<file path="src/rtl/pcs_rx_block_sync.sv">
// rtl/pcs_rx_block_sync.sv - 10GBASE-R RX block lock FSM with x^58+x^39+1 descrambler
module pcs_rx_block_sync #(
  parameter int LOCK_CNT  = 64,
  parameter int BAD_MAX   = 16,
  parameter int SLIP_WAIT = 2,
  parameter int ERR_W     = 8
) (
  input  logic             clk,
  input  logic             rst_n,
  input  logic [63:0]      rx_data,
  input  logic [1:0]       rx_header,
  input  logic             rx_valid,
  output logic             rx_slip,
  output logic             block_lock,
  output logic [63:0]      dout_data,
  output logic [1:0]       dout_header,
  output logic             dout_valid,
  output logic [ERR_W-1:0] hdr_err_cnt,
  input  logic             err_cnt_clr
);

  localparam int SH_W   = $clog2(LOCK_CNT + 1);
  localparam int BAD_W  = $clog2(BAD_MAX + 1);
  localparam int WAIT_W = $clog2(SLIP_WAIT + 1);

  localparam logic [SH_W-1:0]   LOCK_CNT_V  = SH_W'(LOCK_CNT);
  localparam logic [BAD_W-1:0]  BAD_MAX_V   = BAD_W'(BAD_MAX);
  localparam logic [WAIT_W-1:0] SLIP_WAIT_V = WAIT_W'(SLIP_WAIT);

  typedef enum logic [1:0] {
    HUNT   = 2'd0,
    SLIP   = 2'd1,
    LOCKED = 2'd2
  } state_e;

  state_e             state_q, state_d;
  logic [SH_W-1:0]    sh_cnt_q, sh_cnt_d;
  logic [BAD_W-1:0]   bad_cnt_q, bad_cnt_d;
  logic [WAIT_W-1:0]  wait_cnt_q, wait_cnt_d;
  logic               rx_slip_q, rx_slip_d;
  logic               block_lock_q, block_lock_d;
  logic [ERR_W-1:0]   hdr_err_cnt_q, hdr_err_cnt_d;
  logic [57:0]        ds_state_q, ds_state_d;
  logic [63:0]        dout_data_q, dout_data_d;
  logic [1:0]         dout_header_q, dout_header_d;
  logic               dout_valid_q, dout_valid_d;

  logic               hdr_ok;
  logic [SH_W-1:0]    sh_inc;
  logic [BAD_W-1:0]   bad_inc;
  logic [WAIT_W-1:0]  wait_inc;
  logic [121:0]       ds_x;
  logic [63:0]        ds_out;

  // Only 01 and 10 are legal sync headers; the increments are shared by all FSM arms.
  always_comb begin
    hdr_ok   = (rx_header == 2'b01) || (rx_header == 2'b10);
    sh_inc   = sh_cnt_q + SH_W'(1);
    bad_inc  = bad_cnt_q + BAD_W'(1);
    wait_inc = wait_cnt_q + WAIT_W'(1);
  end

  // Block-lock FSM: hunt for LOCK_CNT good headers, slip on error, monitor while locked.
  always_comb begin
    state_d      = state_q;
    sh_cnt_d     = sh_cnt_q;
    bad_cnt_d    = bad_cnt_q;
    wait_cnt_d   = wait_cnt_q;
    rx_slip_d    = 1'b0;
    block_lock_d = block_lock_q;
    if (rx_valid) begin
      unique case (state_q)
        HUNT: begin
          if (hdr_ok) begin
            if (sh_inc == LOCK_CNT_V) begin
              state_d      = LOCKED;
              block_lock_d = 1'b1;
              sh_cnt_d     = '0;
              bad_cnt_d    = '0;
            end else begin
              sh_cnt_d = sh_inc;
            end
          end else begin
            state_d    = SLIP;
            rx_slip_d  = 1'b1;
            sh_cnt_d   = '0;
            bad_cnt_d  = '0;
            wait_cnt_d = '0;
          end
        end
        SLIP: begin
          // Headers are ignored while the gearbox settles on its new alignment.
          if (wait_inc >= SLIP_WAIT_V) begin
            state_d    = HUNT;
            wait_cnt_d = '0;
          end else begin
            wait_cnt_d = wait_inc;
          end
        end
        LOCKED: begin
          // Losing lock takes priority over closing the window on the same block.
          if (!hdr_ok && (bad_inc == BAD_MAX_V)) begin
            state_d      = SLIP;
            block_lock_d = 1'b0;
            rx_slip_d    = 1'b1;
            sh_cnt_d     = '0;
            bad_cnt_d    = '0;
            wait_cnt_d   = '0;
          end else if (sh_inc == LOCK_CNT_V) begin
            sh_cnt_d  = '0;
            bad_cnt_d = '0;
          end else begin
            sh_cnt_d = sh_inc;
            if (!hdr_ok) begin
              bad_cnt_d = bad_inc;
            end
          end
        end
        default: begin
          state_d      = HUNT;
          block_lock_d = 1'b0;
          sh_cnt_d     = '0;
          bad_cnt_d    = '0;
          wait_cnt_d   = '0;
        end
      endcase
    end
  end

  // Saturating invalid-header counter; a clear request overrides a coincident increment.
  always_comb begin
    hdr_err_cnt_d = hdr_err_cnt_q;
    if (err_cnt_clr) begin
      hdr_err_cnt_d = '0;
    end else if (rx_valid && (state_q == LOCKED) && !hdr_ok &&
                 (hdr_err_cnt_q != {ERR_W{1'b1}})) begin
      hdr_err_cnt_d = hdr_err_cnt_q + ERR_W'(1);
    end
  end

  // Parallel feed-forward descrambler: ds_x[58+k] is payload bit k, ds_x[j<58] the history.
  always_comb begin
    ds_x   = {rx_data, ds_state_q};
    ds_out = '0;
    for (int k = 0; k < 64; k++) begin
      ds_out[k] = ds_x[k + 58] ^ ds_x[k + 19] ^ ds_x[k];
    end
    ds_state_d = rx_valid ? rx_data[63:6] : ds_state_q;
  end

  // Output stage: capture descrambled block only when valid and already locked.
  always_comb begin
    dout_valid_d  = rx_valid & block_lock_q;
    dout_data_d   = dout_data_q;
    dout_header_d = dout_header_q;
    if (rx_valid && block_lock_q) begin
      dout_data_d   = ds_out;
      dout_header_d = rx_header;
    end
  end

  // State register for FSM, counters, descrambler history and outputs.
  always_ff @(posedge clk or negedge rst_n) begin
    if (!rst_n) begin
      state_q       <= HUNT;
      sh_cnt_q      <= '0;
      bad_cnt_q     <= '0;
      wait_cnt_q    <= '0;
      rx_slip_q     <= 1'b0;
      block_lock_q  <= 1'b0;
      hdr_err_cnt_q <= '0;
      ds_state_q    <= {58{1'b1}};
      dout_data_q   <= '0;
      dout_header_q <= '0;
      dout_valid_q  <= 1'b0;
    end else begin
      state_q       <= state_d;
      sh_cnt_q      <= sh_cnt_d;
      bad_cnt_q     <= bad_cnt_d;
      wait_cnt_q    <= wait_cnt_d;
      rx_slip_q     <= rx_slip_d;
      block_lock_q  <= block_lock_d;
      hdr_err_cnt_q <= hdr_err_cnt_d;
      ds_state_q    <= ds_state_d;
      dout_data_q   <= dout_data_d;
      dout_header_q <= dout_header_d;
      dout_valid_q  <= dout_valid_d;
    end
  end

  assign rx_slip     = rx_slip_q;
  assign block_lock  = block_lock_q;
  assign dout_data   = dout_data_q;
  assign dout_header = dout_header_q;
  assign dout_valid  = dout_valid_q;
  assign hdr_err_cnt = hdr_err_cnt_q;

endmodule

</file>
<file path="config.mk">
export PLATFORM = asap7
export DESIGN_NAME = pcs_rx_block_sync
export DESIGN_NICKNAME = d
export VERILOG_FILES = /design/src/rtl/pcs_rx_block_sync.sv
export SDC_FILE = /design/constraint.sdc
export NUM_CORES = 1
export LEC_CHECK = 0
export ABC_AREA = 1
export BUFFER_PORTS_ARGS = -buffer_cell BUFx2_ASAP7_75t_R
export CORE_ASPECT_RATIO = 0.9
export CORE_UTILIZATION = 40
export CORNER = TC
export CTS_CLUSTER_SIZE = 16
export DETAILED_ROUTE_END_ITERATION = 8
export GPL_TIMING_DRIVEN = 0
export PLACE_DENSITY = 0.73
export SLEW_MARGIN = 20
export SYNTH_ARGS = -nofsm -noshare
export SYNTH_HDL_FRONTEND = slang
export SYNTH_SLANG_ARGS = --single-unit
</file>
<file path="constraint.sdc">
# times in ps, capacitances in fF
create_clock -name clk -period 327 [get_ports clk]
set_input_delay 65.4 -clock clk [delete_from_list [all_inputs] [get_ports clk]]
set_output_delay 65.4 -clock clk [all_outputs]
set_load 0.5 [all_outputs]
</file>
<file path="asap7_excerpts/config.mk">
# From asap7/config.mk (excerpt)
# A value set with ?= is a default, which the design's own settings replace.
export DONT_USE_CELLS          = *x1p*_ASAP7* *xp*_ASAP7*
export DONT_USE_CELLS          += SDF* ICG*
export IO_PLACER_H             ?= M4
export IO_PLACER_V             ?= M5
export MIN_ROUTING_LAYER       ?= M2
export MIN_CLK_ROUTING_LAYER   ?= M4
export MAX_ROUTING_LAYER       ?= M7
</file>
<file path="asap7_excerpts/tech.lef">
# From asap7/lef/asap7_tech_1x_201209.lef (excerpt)
LAYER M2
  TYPE ROUTING ;
  DIRECTION HORIZONTAL ;
  WIDTH 0.018 ;
  PITCH 0.045 0.036 ;
END M2
LAYER M3
  TYPE ROUTING ;
  DIRECTION VERTICAL ;
  PITCH 0.036 ;
  WIDTH 0.018 ;
END M3
LAYER M4
  TYPE ROUTING ;
  DIRECTION HORIZONTAL ;
  PITCH 0.048 ;
  WIDTH 0.024 ;
END M4
LAYER M5
  TYPE ROUTING ;
  DIRECTION VERTICAL ;
  PITCH 0.048 ;
  WIDTH 0.024 ;
END M5
LAYER M6
  TYPE ROUTING ;
  DIRECTION HORIZONTAL ;
  PITCH 0.064 ;
  WIDTH 0.032 ;
END M6
LAYER M7
  TYPE ROUTING ;
  DIRECTION VERTICAL ;
  PITCH 0.064 ;
  WIDTH 0.032 ;
  TYPE ROUTING ;
  DIRECTION VERTICAL ;
END M7
# From asap7/lef/asap7sc7p5t_28_R_1x_220121a.lef (excerpt)
SITE asap7sc7p5t
  CLASS CORE ;
  SIZE 0.054 BY 0.270 ;
END asap7sc7p5t
</file>
<file path="asap7_excerpts/setRC.tcl">
# From asap7/setRC.tcl (excerpt)
# Resistance in kohm and capacitance in fF, per um of wire. Final timing uses extracted values instead.
set_layer_rc -layer M2 -resistance 4.62311E-02 -capacitance 1.84542E-01
set_layer_rc -layer M3 -resistance 3.63251E-02 -capacitance 1.53955E-01
set_layer_rc -layer M4 -resistance 2.03083E-02 -capacitance 1.89434E-01
set_layer_rc -layer M5 -resistance 1.93005E-02 -capacitance 1.71593E-01
set_layer_rc -layer M6 -resistance 1.18619E-02 -capacitance 1.76146E-01
set_layer_rc -layer M7 -resistance 1.25311E-02 -capacitance 1.47030E-01
set_wire_rc -signal -resistance 3.23151E-02 -capacitance 1.73323E-01
set_wire_rc -clock -resistance 5.13971E-02 -capacitance 1.44549E-01
</file>
<file path="asap7_excerpts/cells.lib">
/* Parts of the Liberty data used for synthesis and timing (excerpt, values as in the source). It
   holds, for a selection of cell families, the type with the most instances after synthesis of run
   1. It also covers part of the worst setup path after layout of run 1. Some of that path's arcs
   have their delay table, in full. Further tables are examples, with their first few index points
   only. All files have the units and conditions of the first. Everything else is left out. */
/* asap7/lib/NLDM/asap7sc7p5t_AO_RVT_TT_nldm_211120.lib.gz */
library (asap7sc7p5t_AO_RVT_TT_nldm_211120) {
  delay_model : table_lookup;
  capacitive_load_unit (1,ff);
  leakage_power_unit : "1pW";
  time_unit : "1ps";
  voltage_unit : "1V";
  nom_temperature : 25;
  nom_voltage : 0.7;
  operating_conditions (PVT_0P7V_25C) {
    process : 1;
    temperature : 25;
    voltage : 0.7;
  }
  cell (AO21x1_ASAP7_75t_R) {
    area : 0.08748;
    leakage_power () {
      value : 121.333;
    }
    pin (Y) {
      direction : output;
      function : "(A1 * A2) + (B)";
    }
    pin (A1) {
      direction : input;
      capacitance : 0.556025;
    }
    pin (A2) {
      direction : input;
      capacitance : 0.57002;
    }
    pin (B) {
      direction : input;
      capacitance : 0.570737;
    }
  }
}
/* asap7/lib/NLDM/asap7sc7p5t_INVBUF_RVT_TT_nldm_220122.lib.gz */
library (asap7sc7p5t_INVBUF_RVT_TT_nldm_211120) {
  lu_table_template (delay_template_7x7_x1) {
    variable_1 : input_net_transition;
    variable_2 : total_output_net_capacitance;
  }
  cell (INVx2_ASAP7_75t_R) {
    area : 0.05832;
    pin (Y) {
      direction : output;
      function : "!A";
      timing () {
        related_pin : "A";
        timing_sense : negative_unate;
        timing_type : combinational;
        cell_fall (delay_template_7x7_x1) {
          index_1 ("5, 10, 20, 40, 80, 160, 320");
          index_2 ("1.44, 2.88, 5.76, 11.52, 23.04, 46.08, 92.16");
          values ( \
            "5.72438, 8.12161, 12.8499, 22.1735, 40.862, 78.2716, 153.012", \
            "7.30973, 9.83937, 14.5092, 23.8839, 42.5137, 79.938, 154.639", \
            "9.59509, 12.9774, 18.1067, 27.4291, 46.1422, 83.5147, 158.124", \
            "12.5998, 17.2747, 24.2315, 34.7631, 53.3924, 90.5851, 165.239", \
            "16.4394, 22.9061, 32.6405, 46.77, 67.9027, 104.956, 179.416", \
            "21.1929, 30.1373, 43.4081, 62.7872, 91.71, 134.283, 208.809", \
            "26.7563, 38.9331, 57.5861, 84.5454, 124.127, 182.486, 267.653" \
          );
        }
      }
    }
    pin (A) {
      direction : input;
      capacitance : 1.19281;
    }
  }
}
/* asap7/lib/NLDM/asap7sc7p5t_SEQ_RVT_TT_nldm_220123.lib */
library (asap7sc7p5t_SEQ_RVT_TT_nldm_220123) {
  lu_table_template (delay_template_7x7) {
    variable_1 : input_net_transition;
    variable_2 : total_output_net_capacitance;
  }
  power_lut_template (passive_power_template_7x1) {
    variable_1 : input_transition_time;
  }
  cell (DFFASRHQNx1_ASAP7_75t_R) {
    area : 0.37908;
    leakage_power () {
      value : 288.555;
    }
    pin (QN) {
      direction : output;
      function : "IQN";
      timing () {
        related_pin : "CLK";
        timing_sense : non_unate;
        timing_type : rising_edge;
        cell_rise (delay_template_7x7) {
          index_1 ("5, 10, 20, 40, 80, 160, 320");
          index_2 ("0.72, 1.44, 2.88, 5.76, 11.52, 23.04, 46.08");
          values ( \
            "51.286, 56.4726, 65.0016, 79.1087, 103.387, 149.391, 240.437", \
            "53.0107, 58.1956, 66.7304, 80.8384, 105.117, 151.12, 242.151", \
            "56.3661, 61.5683, 70.0939, 84.197, 108.496, 154.343, 245.679", \
            "61.9452, 67.1315, 75.668, 89.7751, 114.05, 160.054, 251.087", \
            "69.8395, 75.034, 83.5705, 97.6775, 121.97, 167.944, 259.157", \
            "80.5917, 85.7686, 94.3048, 108.414, 132.658, 178.637, 269.669", \
            "94.6007, 99.7828, 108.309, 122.414, 146.703, 192.672, 283.54" \
          );
        }
      }
    }
    pin (CLK) {
      direction : input;
      capacitance : 0.462899;
      internal_power () {
        when : "(!D * !RESETN * !SETN * !QN)";
        rise_power (passive_power_template_7x1) {
          index_1 ("5, 10");
          values ( \
            "0.267014, 0.264108" \
          );
        }
      }
    }
    pin (D) {
      direction : input;
      capacitance : 0.561679;
    }
    pin (RESETN) {
      direction : input;
      capacitance : 0.73979;
    }
    pin (SETN) {
      direction : input;
      capacitance : 1.07945;
    }
    ff (IQN,IQNN) {
      clear : "!SETN";
      clocked_on : "CLK";
      next_state : "!D";
      preset : "!RESETN";
    }
  }
}
/* asap7/lib/NLDM/asap7sc7p5t_SIMPLE_RVT_TT_nldm_211120.lib.gz */
library (asap7sc7p5t_SIMPLE_RVT_TT_nldm_211120) {
  lu_table_template (delay_template_7x7_x1) {
    variable_1 : input_net_transition;
    variable_2 : total_output_net_capacitance;
  }
  cell (NOR2x1_ASAP7_75t_R) {
    area : 0.08748;
    leakage_power () {
      value : 82.0628;
    }
    pin (Y) {
      direction : output;
      function : "(!A * !B)";
    }
    pin (A) {
      direction : input;
      capacitance : 1.00136;
    }
    pin (B) {
      direction : input;
      capacitance : 1.01718;
    }
  }
  cell (NOR2x2_ASAP7_75t_R) {
    area : 0.1458;
    pin (Y) {
      direction : output;
      function : "(!A * !B)";
      timing () {
        related_pin : "B";
        timing_sense : negative_unate;
        timing_type : combinational;
        cell_rise (delay_template_7x7_x1) {
          index_1 ("5, 10, 20, 40, 80, 160, 320");
          index_2 ("1.44, 2.88, 5.76, 11.52, 23.04, 46.08, 92.16");
          values ( \
            "8.34589, 11.2507, 17.0118, 28.2723, 50.7796, 95.738, 185.601", \
            "9.89096, 12.8734, 18.6496, 29.9308, 52.5435, 97.4514, 187.264", \
            "12.4282, 16.01, 21.7877, 33.1574, 55.6265, 100.49, 190.381", \
            "15.8227, 20.4957, 27.949, 39.6375, 62.1807, 107.256, 196.874", \
            "20.1114, 26.5314, 36.6688, 52.0416, 75.9927, 120.925, 210.315", \
            "25.5267, 34.1195, 47.5992, 68.4126, 100.217, 147.987, 238.288", \
            "32.1251, 43.3743, 61.5303, 89.5269, 132.023, 196.224, 293.337" \
          );
        }
      }
    }
    pin (A) {
      direction : input;
      capacitance : 1.93079;
    }
    pin (B) {
      direction : input;
      capacitance : 2.05083;
    }
  }
  cell (XOR2x2_ASAP7_75t_R) {
    area : 0.16038;
    leakage_power () {
      value : 239.295;
    }
    pin (Y) {
      direction : output;
      function : "(A * !B) + (!A * B)";
    }
    pin (A) {
      direction : input;
      capacitance : 0.920837;
    }
    pin (B) {
      direction : input;
      capacitance : 0.972031;
    }
  }
}
</file>
## The excerpt's cells in the synthesized netlist of run 1

Cells by type:

| library cell | count | area (um^2) |
|---|---|---|
| DFFASRHQNx1 | 150 | 56.862 |
| NOR2x1 | 150 | 13.122 |
| AO21x1 | 129 | 11.285 |
| XOR2x2 | 115 | 18.444 |
| NOR2x2 | 6 | 0.875 |
| INVx2 | 2 | 0.117 |
| types not in the excerpt (19) | 234 | 19.318 |
| total | 786 | 120.023 |

## Cell delays on the worst setup path of the routed design of run 1

With extracted wires. A load is pins plus wire; the timer also models wire resistance, so a delay can differ from the table's value at that load.

| start of the path | value |
|---|---|
| kind | reg2reg |
| launch clock arrival | 85.5 ps |

Arcs:

| library cell | pins | edges | input wire delay (ps) | input slew (ps) | fanout | output load (fF) | cell delay (ps) | output arrival (ps) |
|---|---|---|---|---|---|---|---|---|
| DFFASRHQNx1 | CLK to QN | rise to rise | 0.0 | 17.5 | 4 | 4.47 | 76.7 | 162.2 |
| INVx2 | A to Y | rise to fall | 0.7 | 55.0 | 3 | 3.80 | 21.7 | 184.6 |
| NOR2x2 | B to Y | fall to rise | 0.4 | 26.1 | 3 | 3.20 | 18.0 | 203.0 |
| NAND2x1 | B to Y | rise to fall | 0.2 | 26.2 | 2 | 3.03 | 19.7 | 222.9 |
| NOR2x2 | B to Y | fall to rise | 0.4 | 25.7 | 6 | 6.60 | 24.8 | 248.2 |
| OAI21x1 | B to Y | rise to fall | 1.0 | 37.4 | 7 | 8.74 | 41.5 | 290.7 |
| XOR2x1 | A to Y | fall to fall | 0.8 | 63.6 | 1 | 2.16 | 39.1 | 330.6 |
| NOR2x2 | B to Y | fall to rise | 0.2 | 30.0 | 1 | 0.63 | 11.8 | 342.5 |

| end of the path | value |
|---|---|
| arrival time | 342.6 ps |
| data required time | 393.1 ps |
| setup slack | 50.6 ps |

==> results of run 1 <==
## state kept, by name, indices dropped and copies added (netlist names)
signal	count
dout_data	64
ds_state_q	58
hdr_err_cnt	8
sh_cnt_q	7
bad_cnt_q	5
dout_header	2
state_q	2
block_lock	1
dout_valid	1
rx_slip	1
wait_cnt_q	1
## final timing paths
kind,cells after the start,startpoint,to,slack [ps]
worst min register to register,1,bad_cnt_q[3],bad_cnt_q[3],60
min in group asynchronous,3,rst_n,dout_data[34],15
max in group asynchronous,5,rst_n,ds_state_q[3],143
worst max-delay path,7,state_q[0],hdr_err_cnt[0],51
worst min-delay path,2,rx_data[39],ds_state_q[33],3
worst max register to register,7,state_q[0],hdr_err_cnt[0],51
## through the flow
stage	instance area [um^2]	hold slack (ps)	cells	total power, mW
final	150	3.01	1261	2.16
after global routing	150	0.0967	1261	2.24
after CTS	149	0.0319	1252	2.16
after detailed placement	141	60.1	1200	1.66
after global placement	140	60.1	1198	1.65
after floorplan	127	38.7	935	1.40
## placed cells by master, fill, tap and decap left out, types with 3 or more instances in the layout
master	n
AND2x2	3
AND3x1	4
AO21x1	129
AOI21x1	12
BUFx10	16
BUFx2	197
BUFx3	3
BUFx6f	3
CKINVDCx5p33	4
DFFASRHQNx1	150
INVx1	101
INVx4	3
INVx6	3
NAND2x1	24
NAND3x1	10
NOR2x1	150
NOR2x2	6
OA21x2	4
OAI21x1	13
TIEHIx1	150
XNOR2x2	22
XOR2x2	115
## repair_timing
action | in CTS | in global routing
hold buffers | 20 | 9
endpoints found under the setup margin | 0 | 0
hold endpoints to repair | 60 | 9
## where the power goes
part	internal, mW	switching (mW)	total [mW]
sequential	0.685	0.136	0.821
combinational	0.451	0.384	0.835
clock	0.245	0.257	0.502
total	1.38	0.777	2.16
## synthesized netlist by cell type, drive strengths merged
| cell | instances | share of area, % |
|---|---|---|
| AND2 | 3 | 0.22 |
| AND3 | 4 | 0.29 |
| AND4 | 1 | 0.085 |
| AO21 | 129 | 9.4 |
| AOI21 | 12 | 1.2 |
| BUF | 31 | 2.0 |
| DFFASRHQN | 150 | 47 |
| INV | 103 | 3.8 |
| NAND2 | 26 | 2.0 |
| NAND3 | 10 | 1.3 |
| NOR2 | 156 | 12 |
| NOR3 | 2 | 0.27 |
| OA21 | 4 | 0.34 |
| OAI21 | 13 | 1.3 |
| OR2 | 1 | 0.073 |
| OR3 | 1 | 0.073 |
| TIEHI | 1 | 0.036 |
| XNOR2 | 22 | 2.9 |
| XOR2 | 117 | 16 |
## cell type report
class                   count  area, um^2
tie cells                 150        6.56
inverters                 103        4.53
clock buffers              17        3.37
fillers                  1495         145
clock inverters            15        2.92
plain buffers              31        2.45
repair buffers            174        13.5
well taps                 120        3.50
flip-flops and latches    150        56.9
multi-input cells         501        56.1
## metal layers
metal  global-route usage (%)  share of wire (%)  vias to the layer above
M1                          -                  -                     2942
M2                       21.1                 37                     4430
M3                       17.0                 46                      606
M4                       3.41                 12                      113
M5                       2.84                4.2                        0
M6                          0                  0                        0
M7                          0                  0                        -
## logic make-up after synthesis
logic type,after synthesis,share of synthesized area (%)
other,1,0.0364
AO/OA/AOI/OAI,158,12.2
flip-flops,150,47.4
XOR/XNOR,139,18.6
AND/OR/NAND/NOR,204,16.0
buffers and inverters,134,5.82
==> impl_metrics.toml, run 1 <==
[cts]
cts.repair_timing.setup_buffer_count = 0
cts.root.buffer_cell = "BUFx4"
maximum_level_of_the_cts_h_tree = 4
clkTransAtPathRegs_ps = 18
clk-insertion-delay-late_ps = 89
tritoncts_clock_tree = "done"
cts_max_path_buffers = 2
numCtsBuffers = 17
cts.repair.resized = 0
clock_sinks = 150

[worst_setup_path]
critical_path.max_fanout = 7
critPathRequiredTime_ps = 393
cp_cell_sequence = "INVx2 > NOR2x2 > NAND2x1 > NOR2x2 > OAI21x1 > XOR2x1 > NOR2x2"
slowest_delay_ps = 77
critical_path_arrival_ps = 343
timing.setup.critical_path_class = "reg -> reg"
endpoint_kind = "register"
crit_path_start_kind = "register"
critPathMostFrequentCell = "NOR2x2"
crit_family = "flip-flops"
cp.buffers_inverters = 1
slowest_stage = "DFFASRHQNx1"

[route]
routed_len_inst_um = 2.18
m2_length_um = 1020
detailedRoute.firstIterationViolations = 154
m3WireLength_um = 1270
wl_um = 2750
drc = 0
dr_total_vias = 8091
length_of_routed_m4_wiring_um = 337
antenna_violating_nets_post_route = 0
firstDrtPassIters = 4
post_drt_via_cell_ratio = 6.42

[finish]
final_core_util_pct = 50.8
area_growth_pct = 24.8
num-nets-final = 1198
antennaDiodeCount = 0
post_route_cells_drive_above_1_share_pct = 34.4

[timing]
finClkSkew_ps = 8.10
max_freq_mhz = 3620
layout_setup_ws_ps = 50.6
timing_max_transition_violations_final = 0
report.final.setup_viol = 0
worst_pin_slew_ps = 125
timing.setup.tns_ps = 0
fin_crit_ps = 276
worst_slew_margin_rel_pct = 61.0
period_utilisation_layout_pct = 84.5
timing.final.hold_violations = 0
grt_setup_unrepaired = "false"

[synth]
synthDistinctLibCells = 25
yosysWarnings = 1
yosys_register_bits = 150
synth.avg_cell_area_um2 = 0.153
syn-cell-area_um2 = 120
netlist_instances = 786
synth_seq_area_share_pct = 47.4

[placement]
dp_hpwl_um = 2120
numPortBuffers = 143
final_weighted_congestion_in_routability_driven_placement = 0.571
pre_cts_ws_ps = 44.5

[grt]
first_global_vias = 7261
grt_usage_pct = 8.97
grt_pass1_wl_um = 4110
grt-ovfl-total = 0
grt_max_degree = 56

[die]
fp.dieArea_um2 = 373
effective_utilization_at_floorplan_pct = 40.7
die_y_um = 18.4
std_cell_rows = 60
die_width_um = 20.3
io_pins = 147
design.core.area_um2 = 295

[power_and_ir_drop]
power.static_leakage_nw = 94.4
ir_drop_mv = 4.51
power_density_nw_per_um2 = 14400

[worst_hold_path]
hold_path.class = "in -> reg"

[flow_run]
number_of_maximum_capacitance_violations = 0

[run_status]
run_status = "finished, final reports clean"
Note: power is estimated with default switching activity, not from simulation.
==> run 2: changes to the inputs <==
--- a/config.mk
+++ b/config.mk
@@ -13,7 +13,7 @@
 export CTS_CLUSTER_SIZE = 16
 export DETAILED_ROUTE_END_ITERATION = 8
 export GPL_TIMING_DRIVEN = 0
-export PLACE_DENSITY = 0.73
+export PLACE_DENSITY = 0.75
 export SLEW_MARGIN = 20
 export SYNTH_ARGS = -nofsm -noshare
 export SYNTH_HDL_FRONTEND = slang
==> constraint.sdc (replaced) <==
# times in ps, capacitances in fF
create_clock -name clk -period 230 [get_ports clk]
set_input_delay 46 -clock clk [delete_from_list [all_inputs] [get_ports clk]]
set_output_delay 46 -clock clk [all_outputs]
set_load 0.5 [all_outputs]
==> impl_metrics.toml, run 2 (synthesis gave the netlist of run 1 again) <==
[run_status]
run_status = "finished with violations"
failed_checks = "setup timing"

[finish]
largest_register_ff_count = 64
post_route_cells_drive_above_1_share_pct = 44.4
area_growth_pct = 38.8
final_common_cell = "BUFx3"
finalInstanceArea_um2 = 167
layout.cells.most_common_list = "BUFx3 (191), BUFx2 (188), NOR2x1 (150), DFFASRHQNx1 (150), TIEHIx1 (150)"
antennaDiodeCount = 0
nFillCells = 1381
num-nets-final = 1383

[timing]
timing.final.hold_violations = 0
worst_pin_slew_ps = 228
finalHoldWorstSlack_ps = 2.57
layout_setup_ws_ps = -15.5
worst_slew_margin_rel_pct = 28.8
report.final.setup_viol = 94
period_utilisation_layout_pct = 107
fin_crit_ps = 245
timing_max_transition_violations_final = 0
max_freq_mhz = 4070
grt_setup_unrepaired = "true"
finClkSkew_ps = 5.42

[route]
detailedRoute.firstIterationViolations = 170
drc = 0
post_drt_via_cell_ratio = 6.20
routed_len_inst_um = 2.08
antenna_violating_nets_post_route = 0
wl_um = 3000
dr_total_vias = 8962
firstDrtPassIters = 6

[power_and_ir_drop]
power.static_leakage_nw = 119
ir_drop_mv = 6.38
power_density_nw_per_um2 = 21400

[die]
std_cell_rows = 60
design.core.area_um2 = 295
io_pins = 147
fp.dieArea_um2 = 373
effective_utilization_at_floorplan_pct = 40.7
die_y_um = 18.4
die_width_um = 20.3

[grt]
grt_use_m3_pct = 19.6
grt_max_degree = 53
grt_usage_pct = 9.61
first_global_vias = 8251
grt_use_m2_pct = 21.7
use_m4_pct = 2.85
grt_pass1_wl_um = 4450
grt-ovfl-total = 0
busiest_layer = "M2"

[cts]
cts.root.buffer_cell = "BUFx4"
maximum_level_of_the_cts_h_tree = 4
cts_max_path_buffers = 2
numCtsBuffers = 17
clock_sinks = 150
tritoncts_clock_tree = "done"
clkTransAtPathRegs_ps = 17
clk-insertion-delay-late_ps = 87

[worst_setup_path]
critical_path.max_fanout = 6
slowest_stage = "DFFASRHQNx1"
endpoint_kind = "register"
timing.setup.critical_path_class = "reg -> reg"
critical_path_arrival_ps = 311
slowest_delay_ps = 75
crit_path_start_kind = "register"
cp_cell_sequence = "BUFx3 > AOI21x1 > OAI21x1 > BUFx6f > BUFx6f > OAI21x1"
critPathRequiredTime_ps = 295

[placement]
final_weighted_congestion_in_routability_driven_placement = 0.560
dp_hpwl_um = 2140
placedInstanceArea_um2 = 141
numPortBuffers = 143

[worst_hold_path]
hold_path.class = "in -> reg"

[flow_run]
number_of_maximum_capacitance_violations = 0
[run 2: changes by cell type in the layout (fill, tap and decap cells not counted), moves of 2 or more]
cell          change
INVx2             +5
BUFx6f            +6
NAND2x1           -5
INVx1             -6
BUFx8             +2
BUFx3           +188
INVx5             +2
CKINVDCx5p33      -3
BUFx2             -9
NAND2x2           +5
[run 2: power breakdown]
group	leakage, nW	internal (mW)	switching (mW)
clock network	7.51	0.386	0.351
registers	25.3	0.974	0.161
logic	86.6	1.01	0.683
total	119	2.37	1.19
[run 2: final timing paths]
path | startpoint | end | slack (ps) | cells after the start
max | state_q[1] | bad_cnt_q[0] | -15 | 6
min | rx_data[36] | ds_state_q[30] | 3 | 3
max reg2reg | state_q[1] | bad_cnt_q[0] | -15 | 6
min reg2reg | bad_cnt_q[3] | bad_cnt_q[3] | 59 | 1
max in group asynchronous | rst_n | ds_state_q[53] | 57 | 5
min in group asynchronous | rst_n | ds_state_q[37] | 4 | 4
[run 2: layer usage]
| metal | vias to the layer above | wire length, um |
|---|---|---|
| M7 | - | 0 |
| M6 | 0 | 0 |
| M5 | 0 | 133 |
| M4 | 130 | 352 |
| M3 | 662 | 1480 |
| M2 | 4858 | 1040 |
| M1 | 3312 | - |
[run 2: cell type report]
cell class,count,area (um^2),area share [%]
plain buffers,31,2.52,1.51
clock buffers,20,3.92,2.35
clock inverters,12,1.97,1.18
inverters,103,4.64,2.78
multi-input cells,501,56.6,34.0
flip-flops and latches,150,56.9,34.1
well taps,120,3.50,2.10
tie cells,150,6.56,3.94
repair buffers,359,30.1,18.0
[run 2: repair_timing]
action / 4_1_cts / 5_1_grt
setup endpoints to repair: 153 / 158
hold buffers: 78 / 17
pin swaps: 10 / 18
endpoints found under the hold margin: 120 / 17
resized for setup: 39 / 53
setup buffers: 83 / 36
[run 2: stage by stage]
step	setup slack (ps)	utilization (%)	cells	setup TNS (ps)	total power, mW
after floorplan	-20.0	-	935	-116	1.99
after global placement	-257	47.7	1198	-27757	2.35
after detailed placement	-36.9	48.0	1200	-2610	2.37
after CTS	-12.8	54.6	1393	-458	3.41
after global routing	-22.6	56.5	1446	-1496	3.68
final	-15.5	56.5	1446	-520	3.56
[run 2: worst max-delay path: cells and delay by family (launching register included)]
kind            cells  cell delay [ps]
buf+inv             3               75
flops               1               75
compound gates      3               72
==> run 3: changes to the inputs <==
--- a/config.mk
+++ b/config.mk
@@ -5,7 +5,7 @@
 export SDC_FILE = /design/constraint.sdc
 export NUM_CORES = 1
 export LEC_CHECK = 0
-export ABC_AREA = 1
+export ABC_AREA = 0
 export BUFFER_PORTS_ARGS = -buffer_cell BUFx2_ASAP7_75t_R
 export CORE_ASPECT_RATIO = 0.9
 export CORE_UTILIZATION = 40
@@ -13,7 +13,7 @@
 export CTS_CLUSTER_SIZE = 16
 export DETAILED_ROUTE_END_ITERATION = 8
 export GPL_TIMING_DRIVEN = 0
-export PLACE_DENSITY = 0.75
+export PLACE_DENSITY = 0.76
 export SLEW_MARGIN = 20
 export SYNTH_ARGS = -nofsm -noshare
 export SYNTH_HDL_FRONTEND = slang
==> impl_metrics.toml, run 3 <==
[route]
firstDrtPassIters = 4
wl_um = 2830
drc = 0
antenna_violating_nets_post_route = 0
detailedRoute.firstIterationViolations = 182
dr_total_vias = 8589
post_drt_via_cell_ratio = 6.38
routed_len_inst_um = 2.10

[run_status]
failed_checks = "setup timing"
run_status = "finished with violations"

[worst_setup_path]
critical_path_arrival_ps = 318
endpoint_kind = "register"
crit_path_start_kind = "register"
timing.setup.critical_path_class = "reg -> reg"
critical_path.max_fanout = 3
critPathRequiredTime_ps = 293

[synth]
synthSimpleGateAreaFrac_pct = 14.1
syn-cell-area_um2 = 117
synth_flop_cell = "DFFASRHQNx1"
synth.area.top_cells = "DFFASRHQNx1 (49%), XNOR2x2 (18%), AO21x1 (8.3%), NOR2x1 (4.6%), AND2x2 (3.7%)"
synth_seq_area_share_pct = 48.6
combinational_family_with_the_most_area_after_synthesis = "XOR/XNOR gates"
synth_compound_area_share_pct = 13.5
netlist_instances = 749
netlist_top_cells_count = "DFFASRHQNx1 (150), XNOR2x2 (130), AO21x1 (111), INVx1 (93), NOR2x1 (61)"
ys_async_sr_fraction_pct = 100
synthDistinctLibCells = 35
post_synthesis_share_of_cell_area_spent_on_xor_and_xnor_gates_pct = 18.1
synth_top_area_share_pct = 48.6
synth_top_area_cell = "DFFASRHQNx1"
post_synthesis_share_of_cell_area_spent_on_full_adders_half_adders_and_majority_gates_pct = 0
yosys_register_bits = 150
yosysWarnings = 1
yosysMostFrequentCell = "DFFASRHQNx1"
synth.avg_cell_area_um2 = 0.156

[timing]
worst_slew_margin_rel_pct = 52.3
layout_setup_ws_ps = -25.0
period_utilisation_layout_pct = 111
timing_max_transition_violations_final = 0
finClkSkew_ps = 5.09
timing.final.hold_violations = 0
grt_setup_unrepaired = "true"
report.final.setup_viol = 20
max_freq_mhz = 3920
finalHoldWorstSlack_ps = 4.12
worst_pin_slew_ps = 153
fin_crit_ps = 255
timing.setup.tns_ps = -205

[grt]
grt_max_degree = 56
grt-ovfl-total = 0
first_global_vias = 7721
grt_pass1_wl_um = 4260
grt_usage_pct = 9.39

[placement]
dp_hpwl_um = 2070
numPortBuffers = 146
pre_cts_ws_ps = -37.1
placedInstanceArea_um2 = 139
placed_cells_incl_taps = 1164
final_weighted_congestion_in_routability_driven_placement = 0.568

[power_and_ir_drop]
pwr-share-clk_pct = 29.5
p_int_mw = 1.58
ir_drop_mv = 4.97
power.share.sequential_pct = 35.8
power.switching_mw = 0.716
switching_share_pct = 31.1
totalPowerFinal_mw = 2.30
power.combinational.fraction_pct = 34.6
power_density_nw_per_um2 = 14600
power.static_leakage_nw = 116

[finish]
area_growth_pct = 34.9
final_core_util_pct = 55.1
stdcell_count = 1347
finalInstanceArea_um2 = 158
layout.cells.most_common_list = "BUFx2 (199), DFFASRHQNx1 (150), TIEHIx1 (150)"
antennaDiodeCount = 0
nFillCells = 1304
num-nets-final = 1287
largest_register_ff_count = 64
final_common_cell = "BUFx2"
post_route_cells_drive_above_1_share_pct = 49.6

[die]
io_pins = 147
die_y_um = 18.2
std_cell_rows = 59
die_width_um = 20.0
fp.dieArea_um2 = 365
design.core.area_um2 = 286
effective_utilization_at_floorplan_pct = 40.8

[worst_hold_path]
hold_path.class = "in -> reg"

[cts]
clkTransAtPathRegs_ps = 16
cts_max_path_buffers = 2
tritoncts_clock_tree = "done"
clk-insertion-delay-late_ps = 84
cts.root.buffer_cell = "BUFx4"
numCtsBuffers = 17
clock_sinks = 150
maximum_level_of_the_cts_h_tree = 4

[flow_run]
number_of_maximum_capacitance_violations = 0
==> run 3: area by class of cell <==
| class | instances | area (um^2) | share of cell area (%) |
|---|---|---|---|
| flip-flops and latches | 150 | 56.9 | 36.0 |
| multi-input cells | 471 | 53.6 | 34.0 |
| repair buffers | 301 | 24.6 | 15.6 |
| tie cells | 150 | 6.56 | 4.16 |
| inverters | 94 | 4.23 | 2.68 |
| clock buffers | 19 | 3.62 | 2.29 |
| well taps | 118 | 3.44 | 2.18 |
| plain buffers | 32 | 3.24 | 2.05 |
| clock inverters | 12 | 1.59 | 1.01 |
==> run 3: kinds of logic after synthesis <==
group / Yosys count
flops: 150
other cells: 1
buf+inv: 127
compound gates: 160
simple gates: 179
xor+xnor: 132
==> run 3: final timing paths <==
path                             startpoint             end  slack (ps)  cells after the start
worst min register to register  sh_cnt_q[6]     sh_cnt_q[6]          65                      2
max in group asynchronous             rst_n  ds_state_q[56]          75                      5
worst max register to register  sh_cnt_q[3]      state_q[1]         -25                      4
worst max-delay path            sh_cnt_q[3]      state_q[1]         -25                      4
min in group asynchronous             rst_n  ds_state_q[30]          12                      4
worst min-delay path            rx_data[33]  ds_state_q[27]           4                      3
==> run 3: routing by layer <==
layer	GRT usage, %	up-vias	wire length (um)
M6	0	0	0
M5	2.72	2	110
M4	2.45	106	326
M2	22.4	4703	1050
M1	-	3152	-
M7	0	-	0
M3	18.5	626	1340
==> run 3: worst max-delay path, stage by stage (launching register included) <==
cell and delay, ps:
DFFASRHQNx1 68, OR4x1 45, OR4x1 50, OR4x1 53, NAND2x2 17
==> run 3: power groups by stage <==
stage                     sequential (mW)  combinational [mW]  clock, mW
after floorplan                     0.832               0.465          0
after global placement              0.841               0.646          0
final                               0.823               0.797      0.679
after detailed placement            0.840               0.656          0
after global routing                0.829               0.833      0.708
after CTS                           0.823               0.699      0.685
==> run 3: timing repair <==
item,CTS,global route
gates cloned,1,1
gates resized for setup,28,61
setup buffers,21,45
hold endpoints to repair,112,17
setup endpoints to repair,82,134
pin swaps,15,12
hold buffers,68,17
